<file path="src/rtl/xmem_part_decoder_if.sv">
// Request/decoded-output bundle for xmem_part_decoder.
// master = upstream request mux + downstream bank mux side, slave = the decoder.
`timescale 1ns/1ps
interface xmem_part_decoder_if #(
    parameter int PAW      = 16,
    parameter int PIW      = 3,
    parameter int CFG_ABIT = 19,
    parameter int DW       = 32
);
    // Handshake: a transfer happens on a rising clk edge where valid and ready
    // are both high; valid never waits on ready, and payload stays stable
    // while valid is high and ready is low.
    logic                req_valid;
    logic                req_ready;
    logic [CFG_ABIT:0]   req_addr;
    logic                req_we;
    logic [DW-1:0]       req_wdata;
    logic                out_valid;
    logic                out_ready;
    logic [PIW-1:0]      out_part;
    logic [PAW-1:0]      out_offset;
    logic                out_we;
    logic [DW-1:0]       out_wdata;
    logic                out_err;

    modport master (
        output req_valid, req_addr, req_we, req_wdata, out_ready,
        input  req_ready, out_valid, out_part, out_offset, out_we, out_wdata, out_err
    );

    modport slave (
        input  req_valid, req_addr, req_we, req_wdata, out_ready,
        output req_ready, out_valid, out_part, out_offset, out_we, out_wdata, out_err
    );
endinterface

</file>
<file path="src/rtl/xmem_part_decoder.sv">
// Address-partition decoder: range-start table plus 2-stage address -> (partition, offset) pipe.
// Optional XMEM_RANGE_CHECK_EN: misses and config reads produce an error beat instead of clamping.
`timescale 1ns/1ps
module xmem_part_decoder #(
    parameter int PART_NUM = 4,
    parameter int AW       = 18,
    parameter int PAW      = 16,
    parameter int PIW      = 3,
    parameter int CFG_ABIT = 19,
    parameter int DW       = 32
) (
    input  logic                clk,
    input  logic                rstn,
    xmem_part_decoder_if.slave  bus
);
    localparam int NE = PART_NUM + 1;
`ifdef XMEM_RANGE_CHECK_EN
    localparam logic [PIW-1:0] MISS_PART = '0;
`else
    localparam logic [PIW-1:0] MISS_PART = PIW'(PART_NUM - 1);
`endif

    logic [AW:0]     rs [NE];
    logic            stall;
    logic            accept;
    logic            is_cfg;
    logic            cfg_wr;
    logic [3:0]      cfg_idx;
    logic [AW:0]     addr_ext;
    logic            hit_found;
    logic [PIW-1:0]  hit_idx;
    logic [PIW-1:0]  sel_part;
    logic [PAW-1:0]  sel_base;
    logic            unused_bits;

    logic            s1_valid;
    logic [PIW-1:0]  s1_part;
    logic [PAW-1:0]  s1_base;
    logic [PAW-1:0]  s1_addr;
    logic            s1_we;
    logic [DW-1:0]   s1_wdata;
    logic            s1_miss;

    logic            out_valid_q;
    logic [PIW-1:0]  out_part_q;
    logic [PAW-1:0]  out_offset_q;
    logic            out_we_q;
    logic [DW-1:0]   out_wdata_q;
    logic            out_err_q;

    assign stall         = out_valid_q & ~bus.out_ready;
    assign bus.req_ready = ~stall;
    assign accept        = bus.req_valid & ~stall;
    assign is_cfg        = bus.req_addr[CFG_ABIT];
    assign cfg_idx       = bus.req_addr[3:0];
    assign cfg_wr        = accept & is_cfg & bus.req_we & (cfg_idx <= 4'(PART_NUM));
    assign addr_ext      = {1'b0, bus.req_addr[AW-1:0]};
    assign unused_bits   = ^{bus.req_addr[CFG_ABIT-1:AW], bus.req_wdata[DW-1:AW+1]};

    // Scan from the top down so the lowest matching partition wins on overlap.
    always_comb begin
        hit_found = 1'b0;
        hit_idx   = '0;
        for (int i = PART_NUM - 1; i >= 0; i--) begin
            if (addr_ext >= rs[i] && addr_ext < rs[i+1]) begin
                hit_found = 1'b1;
                hit_idx   = PIW'(i);
            end
        end
    end

    // Only the low PAW bits of base and address matter for the offset.
    always_comb begin
        sel_part = hit_found ? hit_idx : MISS_PART;
        sel_base = '0;
        for (int i = 0; i < PART_NUM; i++) begin
            if (sel_part == PIW'(i)) sel_base = rs[i][PAW-1:0];
        end
    end

    always_ff @(posedge clk or negedge rstn) begin
        if (!rstn) begin
            for (int i = 0; i < NE; i++) rs[i] <= (AW+1)'(i << PAW);
            s1_valid <= 1'b0;
            s1_part  <= '0;
            s1_base  <= '0;
            s1_addr  <= '0;
            s1_we    <= 1'b0;
            s1_wdata <= '0;
            s1_miss  <= 1'b0;
        end else begin
            for (int i = 0; i < NE; i++) begin
                if (cfg_wr && cfg_idx == 4'(i)) rs[i] <= bus.req_wdata[AW:0];
            end
            if (!stall) begin
`ifdef XMEM_RANGE_CHECK_EN
                s1_valid <= accept & (~is_cfg | ~bus.req_we);
                s1_miss  <= is_cfg | ~hit_found;
`else
                s1_valid <= accept & ~is_cfg;
                s1_miss  <= 1'b0;
`endif
                s1_part  <= sel_part;
                s1_base  <= sel_base;
                s1_addr  <= bus.req_addr[PAW-1:0];
                s1_we    <= bus.req_we & ~is_cfg;
                s1_wdata <= bus.req_wdata;
            end
        end
    end

    always_ff @(posedge clk or negedge rstn) begin
        if (!rstn) begin
            out_valid_q  <= 1'b0;
            out_part_q   <= '0;
            out_offset_q <= '0;
            out_we_q     <= 1'b0;
            out_wdata_q  <= '0;
            out_err_q    <= 1'b0;
        end else if (!stall) begin
            out_valid_q <= s1_valid;
            if (s1_valid) begin
                out_part_q   <= s1_miss ? '0 : s1_part;
                out_offset_q <= s1_miss ? '0 : (s1_addr - s1_base);
                out_we_q     <= s1_we & ~s1_miss;
                out_wdata_q  <= s1_wdata;
                out_err_q    <= s1_miss;
            end
        end
    end

    assign bus.out_valid  = out_valid_q;
    assign bus.out_part   = out_part_q;
    assign bus.out_offset = out_offset_q;
    assign bus.out_we     = out_we_q;
    assign bus.out_wdata  = out_wdata_q;
    assign bus.out_err    = out_err_q;
endmodule

</file>
<file path="src/flat_wrapper.sv">
// flat-port wrapper written by rule: the top's interface ports become plain ports
module xmem_part_decoder_flat 
#(
    parameter int PART_NUM = 4,
    parameter int AW       = 18,
    parameter int PAW      = 16,
    parameter int PIW      = 3,
    parameter int CFG_ABIT = 19,
    parameter int DW       = 32
)
  (clk, rstn, bus_req_valid, bus_req_addr, bus_req_we, bus_req_wdata, bus_out_ready, bus_req_ready, bus_out_valid, bus_out_part, bus_out_offset, bus_out_we, bus_out_wdata, bus_out_err);
  xmem_part_decoder_if #(.PAW(PAW), .PIW(PIW), .CFG_ABIT(CFG_ABIT), .DW(DW)) bus_i ();
  input  logic clk;
  input  logic rstn;
  input wire logic [$bits(bus_i.req_valid)-1:0] bus_req_valid;
  input wire logic [$bits(bus_i.req_addr)-1:0] bus_req_addr;
  input wire logic [$bits(bus_i.req_we)-1:0] bus_req_we;
  input wire logic [$bits(bus_i.req_wdata)-1:0] bus_req_wdata;
  input wire logic [$bits(bus_i.out_ready)-1:0] bus_out_ready;
  output wire logic [$bits(bus_i.req_ready)-1:0] bus_req_ready;
  output wire logic [$bits(bus_i.out_valid)-1:0] bus_out_valid;
  output wire logic [$bits(bus_i.out_part)-1:0] bus_out_part;
  output wire logic [$bits(bus_i.out_offset)-1:0] bus_out_offset;
  output wire logic [$bits(bus_i.out_we)-1:0] bus_out_we;
  output wire logic [$bits(bus_i.out_wdata)-1:0] bus_out_wdata;
  output wire logic [$bits(bus_i.out_err)-1:0] bus_out_err;
  assign bus_i.req_valid = bus_req_valid;
  assign bus_i.req_addr = bus_req_addr;
  assign bus_i.req_we = bus_req_we;
  assign bus_i.req_wdata = bus_req_wdata;
  assign bus_i.out_ready = bus_out_ready;
  assign bus_req_ready = bus_i.req_ready;
  assign bus_out_valid = bus_i.out_valid;
  assign bus_out_part = bus_i.out_part;
  assign bus_out_offset = bus_i.out_offset;
  assign bus_out_we = bus_i.out_we;
  assign bus_out_wdata = bus_i.out_wdata;
  assign bus_out_err = bus_i.out_err;
  xmem_part_decoder #(.PART_NUM(PART_NUM), .AW(AW), .PAW(PAW), .PIW(PIW), .CFG_ABIT(CFG_ABIT), .DW(DW)) u_core (.clk(clk), .rstn(rstn), .bus(bus_i));
endmodule
</file>
<file path="config.mk">
export PLATFORM = asap7
export DESIGN_NAME = xmem_part_decoder_flat
export DESIGN_NICKNAME = d
export VERILOG_FILES = /design/src/rtl/xmem_part_decoder_if.sv /design/src/rtl/xmem_part_decoder.sv /design/src/flat_wrapper.sv
export SDC_FILE = /design/constraint.sdc
export NUM_CORES = 1
export LEC_CHECK = 0
export BUFFER_PORTS_ARGS = -buffer_cell BUFx4_ASAP7_75t_R
export CAP_MARGIN = 20
export CORE_MARGIN = 1.5
export CORE_UTILIZATION = 45
export CORNER = WC
export DETAILED_ROUTE_END_ITERATION = 7
export GPL_ROUTABILITY_DRIVEN = 0
export HOLD_SLACK_MARGIN = 10.0
export PLACE_DENSITY_LB_ADDON = 0.08
export SLEW_MARGIN = 20
export SYNTH_ARGS = -nofsm -noshare
export SYNTH_HDL_FRONTEND = slang
export SYNTH_SLANG_ARGS = --single-unit
</file>
<file path="constraint.sdc">
# times in ps, capacitances in fF
create_clock -name clk -period 950 [get_ports clk]
set_input_delay 47.5 -clock clk [delete_from_list [all_inputs] [get_ports clk]]
set_output_delay 47.5 -clock clk [all_outputs]
set_load 0.5 [all_outputs]
</file>
# Word-level counts from Yosys, hierarchy flattened
# Cells that the tools add are included.
[op_classes] order_cmp=9 n_reduce_logical=12 mux=13 addsub=1 n_bitwise=10 eq_ne=7
[op_table] operator="greater-or-equal comparator 18 x 19 -> 1 bit" n=4
[op_table] operator="less-than comparator 18 x 19 -> 1 bit" n=4
[op_table] operator="two-way mux 16 bit" n=4
[op_table] operator="subtractor 16 bit" n=1
[op_table] operator="two-way mux 3 bit" n=4
[op_table] operator="logical AND 1 bit" n=9
[op_table] operator="== test 4 x 2 -> 1 bit, second input constant" n=2
[op_table] operator="AND 1 bit" n=7
[op_table] operator="== test 3 x 2 -> 1 bit, second input constant" n=2
[op_table] operator="== test 4 x 1 -> 1 bit, second input constant" n=1
[op_table] operator="== test 4 x 3 -> 1 bit, second input constant" n=1
[op_table] operator="less-or-equal comparator 4 x 3 -> 1 bit, second input constant" n=1
[op_table] operator="logical NOT 4 bit" n=1
[op_table] operator="two-way mux 1 bit" n=4
[op_table] operator="== test 3 x 1 -> 1 bit, second input constant" n=1
[op_table] operator="logical NOT 3 bit" n=1
[op_table] operator="inverter 1 bit" n=3
[op_table] operator="two-way mux 2 bit" n=1
[op_table] operator="AND reduction 2 bit" n=1
[totals] out_inout_bits=55 inputBits=57 wordCells=68 regBits=217

# Logic depth before layout (Yosys ltp)
# Gate-level depths: netlist (run 1).
[logic_depth] depth_word=12 ltp_mapped=12 ltp_nobuf=12

# Worst setup path after synthesis (run 1)
# OpenSTA, ideal clock, no wires.
[synth_path] path_kind="flip-flop to flip-flop" start="reg u_core.s1_base[5]" end="reg u_core.out_offset_q[14] (netlist: u_core.bus.out_offset[14])" path_slack_ps=357.7 stages_incl_launch_ff=13 arrival_ps=557.5 setup_time_ps=34.9 path_buffers=0 period_less_slack_ps=592.3 t_required_ps=915.1 cell_sequence="DFFASRHQNx1 XNOR2x2 AND2x2 AO32x1 AO21x1 AO221x1 NAND2x1 INVx1 FAx1 XOR2x2 XNOR2x2 AND2x2 AO21x1"
[synth_via] elab_chain_cells=1
[synth_lines] item="start, declared" line_no="xmem_part_decoder.sv:38" source="logic [PAW-1:0] s1_base;"
[synth_lines] item="start signal, assigned" line_no="xmem_part_decoder.sv:104" source="s1_base <= sel_base;"
[synth_lines] item="subtractor 16 bit" line_no="xmem_part_decoder.sv:124" source="out_offset_q <= s1_miss ? '0 : (s1_addr - s1_base);"
[synth_lines] item="end signal, assigned" line_no="xmem_part_decoder.sv:124"
[synth_lines] item="end, declared" line_no="xmem_part_decoder.sv:46" source="logic [PAW-1:0] out_offset_q;"
# Every way passes these cells.
# A chain may end at the register's enable or synchronous reset.

# Final worst setup path (run 1)
[layout_path] start="reg u_core.rs[71] (netlist bit)" end="reg u_core.s1_base[0]"
[layout_via] elab_chain_cells=10 elab_cells_between_ends=17 classes_between="order compare: 2; eq/ne: 3; mux: 9; reduce/logical: 3"
[layout_lines] item="start, declared" line_no="xmem_part_decoder.sv:23" source="logic [AW:0] rs [NE];"
[layout_lines] item="start signal, assigned by index" line_no="xmem_part_decoder.sv:93" source="if (cfg_wr && cfg_idx == 4'(i)) rs[i] <= bus.req_wdata[AW:0];"
[layout_lines] item="greater-or-equal comparator 18 x 19 -> 1 bit" line_no="xmem_part_decoder.sv:65" source="if (addr_ext >= rs[i] && addr_ext < rs[i+1]) begin"
[layout_lines] item="logical AND 1 bit" line_no="xmem_part_decoder.sv:65"
[layout_lines] item="two-way mux 3 bit or two-way mux 1 bit (tied branches) (2 in series)" line_no="xmem_part_decoder.sv:65"
[layout_lines] item="two-way mux 3 bit (*)" line_no="xmem_part_decoder.sv:74" source="sel_part = hit_found ? hit_idx : MISS_PART;"
[layout_lines] item="logical NOT 3 bit" line_no="xmem_part_decoder.sv:77" source="if (sel_part == PIW'(i)) sel_base = rs[i][PAW-1:0];"
[layout_lines] item="two-way mux 16 bit (3 in series)" line_no="xmem_part_decoder.sv:77"
[layout_lines] item="two-way mux 16 bit (*)" line_no="xmem_part_decoder.sv:77"
# Mark *: on every way between the ends. The rest lies on a longest branch, timed or not.

==> impl_metrics.json, run 1 <==
{
  "setup_viol": 0,
  "critPathTopFamily": "compound AO/OA/AOI/OAI gates",
  "area_growth_pct": 20.8,
  "cellPowerDensity_mw_per_mm2": 3010,
  "outcome": "complete, no violations",
  "arrival_ps": 744,
  "port_buffers": 108,
  "grt_usage": 0.0885,
  "rsz0062_at_grt": "false",
  "drt-total-wl_mm": 3.52,
  "hpwl_mm": 2.46,
  "crit_path_end_kind": "register",
  "cts_setup_buffers": 0,
  "clk_pin_slew_ps": 28,
  "max_slew_margin": 0.366,
  "synth_seq_cells": 196,
  "tightest_slew_ps": 203,
  "gr-total-overflow": 0,
  "hold_ws_ps": 20.1,
  "finalCritPeriodShare": 0.681,
  "tritoncts": "done",
  "critPathRequiredTime_ps": 1047,
  "m4WireLength_um": 297,
  "regToRegSetupSlack_ps": 303,
  "dr_total_vias": 11500,
  "finalHoldViolCount": 0,
  "die_x_um": 22.0,
  "max_freq_mhz": 1550,
  "synth.distinct_cells": 39,
  "rr_startpoint": "u_core.rs[71]$_DFFE_PN0P_",
  "yosysMostFrequentCell": "DFFASRHQNx1",
  "synth_ff_type": "DFFASRHQNx1",
  "dr_wl_m3_mm": 1.61,
  "synth_warnings": 1,
  "nets": 1578,
  "h-tree-depth": 4,
  "synth_area_leaders": "DFFASRHQNx1 (46%), OA21x2 (8.9%), NAND2x1 (7.7%)",
  "diodes": 0,
  "cp.buffers_inverters": 0,
  "start_util": 0.460,
  "cp_slowest_stage_delay_ps": 123,
  "first_iter_violations": 285,
  "syn_avg_cell_area_sq_um": 0.144,
  "whs_path_depth": 6,
  "reg2reg_depth": 8,
  "synthArstFlopShare": 1.00,
  "clock_latency_ps": 129,
  "routedWlPerCell_um": 2.11,
  "yosysTopAreaCell": "DFFASRHQNx1",
  "cpMaxStageDelayCell": "DFFASRHQNx1",
  "crit_type": "register to register",
  "cts-root-buf": "BUFx4",
  "num_io_pins": 112,
  "worst_setup_path_start_kind": "register",
  "fp-row-count": 69,
  "min_path_type": "primary input to register",
  "clockBufferDepth": 2,
  "syn_inst": 1128,
  "timing.rr.end": "u_core.s1_base[0]$_DFFE_PN0N_",
  "crit_top_cell": "OA211x2",
  "fin_skew_ps": 8.71,
  "synth_top_cells_by_count": "DFFASRHQNx1 (196), NAND2x1 (144), OA21x2 (141)",
  "ant_nets": 0,
  "ys_seq_area_frac": 0.457,
  "path_max_fanout": 18,
  "fillCellCount": 1962,
  "m2_length_mm": 1.53,
  "grt_max_degree": 87,
  "grt_pass1_vias": 10000,
  "synth_top_area_share": 0.457,
  "crit_chain": "XOR2x2, OA211x2, AO221x1, AOI22x1, AO211x2, OA211x2, AND2x2, OA22x2",
  "drive_gt1_frac": 0.392,
  "drv_slew": 0,
  "numClockSinks": 196,
  "die_area_sq_um": 484,
  "ir_drop_mv": 1.15,
  "syn_area_sq_um": 163,
  "firstDrtPassIters": 4,
  "cts_buffers": 17,
  "hp-start": "bus_req_valid",
  "p_leak_nw": 1980,
  "post-route-min-period_ps": 647,
  "drc_errors": 0,
  "die_y_um": 22.0,
  "hold_end": "u_core.s1_valid$_DFFE_PN0N_",
  "tns_ps": 0,
  "drv_cap": 0,
  "grt_pass1_wl_mm": 5.48,
  "core_area_sq_um": 353,
  "drt-vias-per-instance": 6.90
}
-- tightest hold or removal path: cells and delay by family --
kind	cells	cell delay, ps
AOI/OAI and AO/OA	1	10
buffers and inverters	4	97
and+or+nand+nor	1	19
-- state kept, by name, indices dropped and copies added, names as in the netlist --
name / count
u_core.bus.out_offset: 16
u_core.s1_we: 1
u_core.bus.out_wdata: 32
u_core.bus.out_valid: 1
u_core.s1_valid: 1
u_core.rs: 76
u_core.bus.out_part: 2
u_core.s1_addr: 16
u_core.s1_part: 2
u_core.s1_base: 16
u_core.bus.out_we: 1
u_core.s1_wdata: 32
-- kinds of logic after synthesis --
| logic type | synth area share |
|---|---|
| AO/OA/AOI/OAI | 0.236 |
| flip-flops | 0.457 |
| other | 0.000538 |
| adder cells (fa/ha/maj) | 0.0154 |
| AND/OR/NAND/NOR | 0.172 |
| XOR/XNOR | 0.0484 |
| buffers and inverters | 0.0702 |
-- per-stage QoR --
stage	cell area, sq um	util	std cells	total power [W]	worst slack (ps)
after floorplan	171	-	1324	0.000392	358
after global placement	182	0.515	1515	0.000445	316
after detailed placement	182	0.515	1515	0.000446	312
after CTS	195	0.554	1665	0.000594	307
after global routing	196	0.556	1670	0.000613	289
final	196	0.556	1670	0.000591	303
-- layer usage --
layer / track usage / vias up / part of all wire
M4: 0.0190 / 77 / 0.084
M6: 0 / 0 / 0.0011
M3: 0.164 / 573 / 0.46
M2: 0.232 / 6528 / 0.43
M1: - / 4343 / -
M7: 0 / - / 0
M5: 0.0195 / 2 / 0.022
-- report_power, final --
part / leakage [nW] / internal, W / total (W) / switching, W
clock: 94.8 / 0.0000710 / 0.000142 / 0.0000708
sequential: 535 / 0.000220 / 0.000248 / 0.0000270
combinational: 1350 / 0.000120 / 0.000202 / 0.0000799
-- worst max path at each step --
stage | start | endpoint | slack (ps) | cells after the start
2_1_floorplan | u_core.s1_base[5]$_DFFE_PN0N_ | u_core.bus.out_offset[14]$_DFFE_PN0P_ | 358 | 12
3_3_place_gp | u_core.rs[71]$_DFFE_PN0P_ | u_core.s1_base[0]$_DFFE_PN0N_ | 316 | 8
3_5_place_dp | u_core.rs[53]$_DFFE_PN0P_ | u_core.s1_base[0]$_DFFE_PN0N_ | 312 | 8
4_1_cts | u_core.rs[53]$_DFFE_PN0P_ | u_core.s1_base[0]$_DFFE_PN0N_ | 307 | 8
5_1_grt | u_core.rs[71]$_DFFE_PN0P_ | u_core.s1_base[7]$_DFFE_PN0N_ | 289 | 8
6_report | u_core.rs[71]$_DFFE_PN0P_ | u_core.s1_base[0]$_DFFE_PN0N_ | 303 | 8
-- cell usage in the layout, fill, tap and decap left out, types with 9 or more instances in the layout --
| cell | n |
|---|---|
| OA211x2 | 17 |
| OR2x2 | 20 |
| OR3x1 | 14 |
| AOI22x1 | 9 |
| NAND2x1 | 144 |
| AO221x1 | 29 |
| DFFASRHQNx1 | 196 |
| OA22x2 | 17 |
| XOR2x2 | 32 |
| BUFx4 | 108 |
| INVx1 | 134 |
| XNOR2x2 | 16 |
| NOR2x1 | 44 |
| AND2x2 | 59 |
| TIEHIx1 | 196 |
| OA21x2 | 141 |
| AO21x1 | 81 |
| BUFx2 | 126 |
| BUFx10 | 17 |
| MAJx2 | 16 |
| OAI21x1 | 24 |
| AND4x1 | 18 |
| AO22x1 | 17 |
-- area by class of cell --
type | instances | area [sq um] | share of cell area
clock inverter | 10 | 0.904 | 0.00460
multi-input combinational | 728 | 76.8 | 0.391
sequential | 196 | 74.3 | 0.378
inverter | 135 | 5.95 | 0.0303
clock buffer | 22 | 3.97 | 0.0202
tie | 198 | 8.66 | 0.0441
tap | 138 | 4.02 | 0.0205
timing repair buffer | 243 | 21.8 | 0.111
-- repair_timing --
action | 4_1_cts | 5_1_grt
hold endpoints to repair | 195 | 11
hold buffers | 118 | 3
setup endpoints to repair | 0 | 0
No activity file was read; power rests on OpenSTA's default activity.
==> run 2: changes to the inputs <==
--- a/config.mk
+++ b/config.mk
@@ -5,6 +5,7 @@
 export SDC_FILE = /design/constraint.sdc
 export NUM_CORES = 1
 export LEC_CHECK = 0
+export ABC_AREA = 1
 export BUFFER_PORTS_ARGS = -buffer_cell BUFx4_ASAP7_75t_R
 export CAP_MARGIN = 20
 export CORE_MARGIN = 1.5
==> constraint.sdc (replaced) <==
# times in ps, capacitances in fF
create_clock -name clk -period 642 [get_ports clk]
set_input_delay 32.1 -clock clk [delete_from_list [all_inputs] [get_ports clk]]
set_output_delay 32.1 -clock clk [all_outputs]
set_load 0.5 [all_outputs]
==> impl_metrics.json, run 2 <==
{
  "firstDrtPassIters": 4,
  "synth_seq_cells": 196,
  "fillCellCount": 2131,
  "clk_pin_slew_ps": 27,
  "drv_slew": 0,
  "regMostFlops": "u_core.rs",
  "finalCritPeriodShare": 0.947,
  "syn_area_sq_um": 175,
  "max_freq_mhz": 1640,
  "stdcell_count": 1871,
  "finalHoldViolCount": 0,
  "final_common_cell": "NOR2x1",
  "start_util": 0.457,
  "first_iter_violations": 195,
  "hpwl_mm": 2.67,
  "ant_nets": 0,
  "die_y_um": 22.7,
  "nets": 1773,
  "post-route-min-period_ps": 608,
  "grt_pass1_wl_mm": 5.85,
  "die_x_um": 22.7,
  "drv_cap": 0,
  "routedWlPerCell_um": 2.00,
  "grt_pass1_vias": 11000,
  "dr_total_vias": 12000,
  "yosysTopAreaCell": "DFFASRHQNx1",
  "tns_ps": 0,
  "synth.distinct_cells": 36,
  "min_path_type": "primary input to asynchronous set/reset pin",
  "port_buffers": 108,
  "diodes": 0,
  "crit_type": "register to output port",
  "place_inst": 1684,
  "numClockSinks": 196,
  "h-tree-depth": 4,
  "arrival_ps": 576,
  "cellPowerDensity_mw_per_mm2": 5080,
  "grt_max_degree": 65,
  "p_leak_nw": 2010,
  "synth_ff_type": "DFFASRHQNx1",
  "ys_seq_area_frac": 0.425,
  "fin_skew_ps": 9.92,
  "synth_top_cells_by_count": "NOR2x1 (227), DFFASRHQNx1 (196), AO21x1 (179)",
  "ir_drop_mv": 1.74,
  "fp-row-count": 72,
  "area_growth_pct": 21.4,
  "cts_buffers": 17,
  "tightest_slew_ps": 214,
  "clock_latency_ps": 130,
  "tritoncts": "done",
  "path_max_fanout": 56,
  "synth_area_leaders": "DFFASRHQNx1 (43%), NOR2x1 (11%), AO21x1 (9.0%)",
  "die_area_sq_um": 516,
  "outcome": "complete, no violations",
  "rsz0062_at_grt": "false",
  "drc_errors": 0,
  "cts_setup_buffers": 0,
  "gr-total-overflow": 0,
  "synthArstFlopShare": 1.00,
  "max_slew_margin": 0.333,
  "synth_top_area_share": 0.425,
  "cts-root-buf": "BUFx4",
  "syn_avg_cell_area_sq_um": 0.136,
  "drive_gt1_frac": 0.283,
  "worst_setup_path_start_kind": "register",
  "crit_path_end_kind": "output port",
  "core_area_sq_um": 382,
  "num_io_pins": 112,
  "largest_reg_flops": 76,
  "critPathRequiredTime_ps": 610,
  "setup_viol": 0,
  "grt_usage": 0.0897,
  "drt-total-wl_mm": 3.74,
  "yosysMostFrequentCell": "NOR2x1",
  "clockBufferDepth": 2,
  "drt-vias-per-instance": 6.41,
  "final_cell_mix": "NOR2x1 (227), DFFASRHQNx1 (196), TIEHIx1 (196), AO21x1 (179), BUFx2 (166)",
  "synth_warnings": 1,
  "syn_inst": 1282
}
-- run 2: area by class of cell --
class                      instances  area [sq um]  area share
tie                              198          8.66      0.0408
tap                              144          4.20      0.0198
timing repair buffer             288          24.8       0.117
inverter                         166          7.41      0.0349
multi-input combinational        847          87.1       0.411
clock inverter                    10          1.50     0.00708
sequential                       196          74.3       0.350
clock buffer                      22          4.10      0.0193
-- run 2: repair_timing --
action / in CTS / in global routing
endpoints found under the setup margin: 0 / 1
hold endpoints to repair: 189 / 13
hold buffers: 149 / 6
-- run 2: cell families after synthesis --
| logic type | Yosys count | share of synthesized area |
|---|---|---|
| AND/OR/NAND/NOR | 467 | 0.258 |
| AO/OA/AOI/OAI | 306 | 0.176 |
| buffers and inverters | 237 | 0.0756 |
| flip-flops | 196 | 0.425 |
| XOR/XNOR | 55 | 0.0505 |
| adder cells (fa/ha/maj) | 19 | 0.0151 |
| other | 2 | 0.000501 |
-- run 2: final timing paths --
check                                                     startpoint                                   end  slack, ps  depth (start not counted)
max in group asynchronous                                       rstn             u_core.rs[35]$_DFFE_PN1P_        496                          5
worst max register to register             u_core.rs[66]$_DFFE_PN0P_         u_core.s1_base[5]$_DFFE_PN0N_         35                         15
min in group clk                                     bus_req_addr[2]         u_core.s1_addr[2]$_DFFE_PN0N_         17                          4
worst min register to register  u_core.bus.out_offset[9]$_DFFE_PN0P_  u_core.bus.out_offset[9]$_DFFE_PN0P_         83                          1
worst min-delay path                                            rstn       u_core.s1_wdata[29]$_DFFE_PN0N_         16                          5
worst max-delay path                u_core.bus.out_valid$_DFFE_PN0N_                         bus_req_ready         34                          5
-- run 2: through the flow --
stage                     total power (W)   util  area (sq um)  setup WS (ps)  hold slack, ps
after floorplan                  0.000748      -           183           92.3           -10.7
after global placement           0.000842  0.511           195           55.9            58.3
after detailed placement         0.000846  0.511           195           42.6            59.6
after CTS                         0.00108  0.554           212           20.9            10.2
after global routing              0.00112  0.555           212           5.96            10.6
final                             0.00108  0.555           212           34.1            15.7
-- run 2: where the power goes --
part           internal (W)  switching [W]
clock              0.000111       0.000111
combinational      0.000230       0.000214
sequential         0.000349      0.0000610
total              0.000691       0.000386
-- run 2: worst max-delay path: stages, from the launching register on --
cell and delay (ps):
DFFASRHQNx1 100, NOR2x1 31, BUFx8 73, INVx4 62, BUFx5 79, BUFx4 59
-- run 2: per-layer routing --
metal	part of all wire	GRT usage	routed length [um]
M7	0	0	0
M6	0	0	0
M5	0.025	0.0203	94
M4	0.063	0.0165	236
M3	0.49	0.182	1850
M2	0.42	0.218	1560
==> run 3: changes to the inputs <==
==> constraint.sdc (replaced) <==
# times in ps, capacitances in fF
create_clock -name clk -period 590 [get_ports clk]
set_input_delay 29.5 -clock clk [delete_from_list [all_inputs] [get_ports clk]]
set_output_delay 29.5 -clock clk [all_outputs]
set_load 0.5 [all_outputs]
==> impl_metrics.json, run 3 (synthesized netlist as in run 2, its figures left out) <==
{
  "drc_errors": 0,
  "tns_ps": 0,
  "largest_reg_flops": 76,
  "start_util": 0.457,
  "crit_type": "register to register",
  "gr-total-overflow": 0,
  "post-place-ws_ps": 21.9,
  "grt_usage": 0.0919,
  "drv_slew": 0,
  "die_y_um": 22.7,
  "fp-row-count": 72,
  "final_common_cell": "NOR2x1",
  "setup_viol": 0,
  "diodes": 0,
  "port_buffers": 108,
  "grt_max_degree": 69,
  "die_x_um": 22.7,
  "post-route-min-period_ps": 569,
  "grt_pass1_wl_mm": 5.97,
  "fin_skew_ps": 10.3,
  "power.total_w": 0.00118,
  "numClockSinks": 196,
  "hold_ws_ps": 17.3,
  "fin_util": 0.566,
  "ir_drop_mv": 2.14,
  "max_slew_margin": 0.335,
  "first_iter_violations": 176,
  "drv_cap": 0,
  "crit_path_end_kind": "register",
  "clockBufferDepth": 2,
  "max_freq_mhz": 1760,
  "cts-root-buf": "BUFx4",
  "regMostFlops": "u_core.rs",
  "drive_gt1_frac": 0.302,
  "p_leak_nw": 2090,
  "core_area_sq_um": 382,
  "final_cell_mix": "NOR2x1 (226), BUFx2 (208), DFFASRHQNx1 (196), TIEHIx1 (196), AO21x1 (179)",
  "tritoncts": "done",
  "finalHoldViolCount": 0,
  "reg2reg_depth": 15,
  "routedWlPerCell_um": 2.01,
  "die_area_sq_um": 516,
  "worst_setup_path_start_kind": "register",
  "critPathRequiredTime_ps": 689,
  "drt-total-wl_mm": 3.85,
  "drt-vias-per-instance": 6.38,
  "clk_pin_slew_ps": 26,
  "area_growth_pct": 23.8,
  "outcome": "complete, no violations",
  "rsz0062_at_grt": "false",
  "nets": 1820,
  "path_max_fanout": 10,
  "firstDrtPassIters": 4,
  "clock_latency_ps": 132,
  "cellPowerDensity_mw_per_mm2": 5460,
  "cts_buffers": 17,
  "hpwl_mm": 2.69,
  "min_path_type": "primary input to asynchronous set/reset pin",
  "arrival_ps": 668,
  "dr_total_vias": 12200,
  "finalCritPeriodShare": 0.965,
  "h-tree-depth": 4,
  "finalWorstSetupSlack_ps": 20.7,
  "grt_pass1_vias": 11100,
  "num_io_pins": 112,
  "ant_nets": 0,
  "tightest_slew_ps": 213
}
[run 3: changes by cell type in the layout (fill, tap and decap cells not counted), moves of 2 or more]
cell	previous run	this run
CKINVDCx5p33	1	3
BUFx5	3	5
BUFx3	9	3
INVx6	5	2
BUFx2	166	208
BUFx6f	2	10
[run 3: per-stage QoR]
stage	area (sq um)	std cells
2_1_floorplan	183	1478
3_3_place_gp	197	1706
3_5_place_dp	197	1706
4_1_cts	216	1912
5_1_grt	216	1917
6_report	216	1917
[run 3: final timing paths]
path,from,end,slack [ps]
setup reg to reg,u_core.rs[67]$_DFFE_PN0P_,u_core.s1_base[5]$_DFFE_PN0N_,21
hold / removal,rstn,u_core.s1_addr[7]$_DFFE_PN0N_,17
setup / recovery,u_core.rs[67]$_DFFE_PN0P_,u_core.s1_base[5]$_DFFE_PN0N_,21
hold reg to reg,u_core.bus.out_offset[7]$_DFFE_PN0P_,u_core.bus.out_offset[7]$_DFFE_PN0P_,82
max in group asynchronous,rstn,u_core.rs[35]$_DFFE_PN1P_,444
min in group clk,bus_req_addr[8],u_core.s1_addr[8]$_DFFE_PN0N_,21
[run 3: where the power goes]
group          leakage (nW)  internal, W  switching [W]
Combinational          1490     0.000261       0.000244
Clock                  97.7     0.000115       0.000120
Sequential              507     0.000380      0.0000597
Total                  2090     0.000756       0.000424
[run 3: worst max-delay path, stage by stage, from the launching register on]
cell and delay (ps):
DFFASRHQNx1 114, XOR2x2 59, NAND2x2 23, INVx2 19, NAND2x2 25, INVx2 18, AOI21x1 21, NAND2x1 20
AOI21x1 30, NAND2x2 25, INVx2 45, BUFx6f 52, NAND2x1 20, NAND2x1 23, NOR2x1 18, AOI21x1 20
[run 3: routing by layer]
metal  vias to the layer above  part of all wire  GRT usage  wire length [um]
M1                        4767                 -          -                 -
M2                        6848              0.42      0.227              1610
M4                          85             0.071     0.0194               273
M6                           0                 0          0                 0
M5                           0             0.026     0.0206               100
M7                           -                 0          0                 0
M3                         529              0.49      0.183              1870
[run 3: area by class of cell]
| cell class | instances | area, sq um |
|---|---|---|
| Clock buffer | 21 | 3.89 |
| Clock inverter | 10 | 1.71 |
| Fill cell | 2128 | 166 |
| Inverter | 166 | 7.41 |
| Multi-Input combinational cell | 847 | 87.2 |
| Sequential cell | 196 | 74.3 |
| Tap cell | 144 | 4.20 |
| Tie cell | 198 | 8.66 |
| Timing Repair Buffer | 335 | 28.9 |
[run 3: repair_timing]
item / in CTS / in global routing
gates cloned: 0 / 1
hold buffers: 175 / 1
setup buffers: 0 / 3
hold endpoints to repair: 194 / 1
endpoints found under the setup margin: 1 / 5
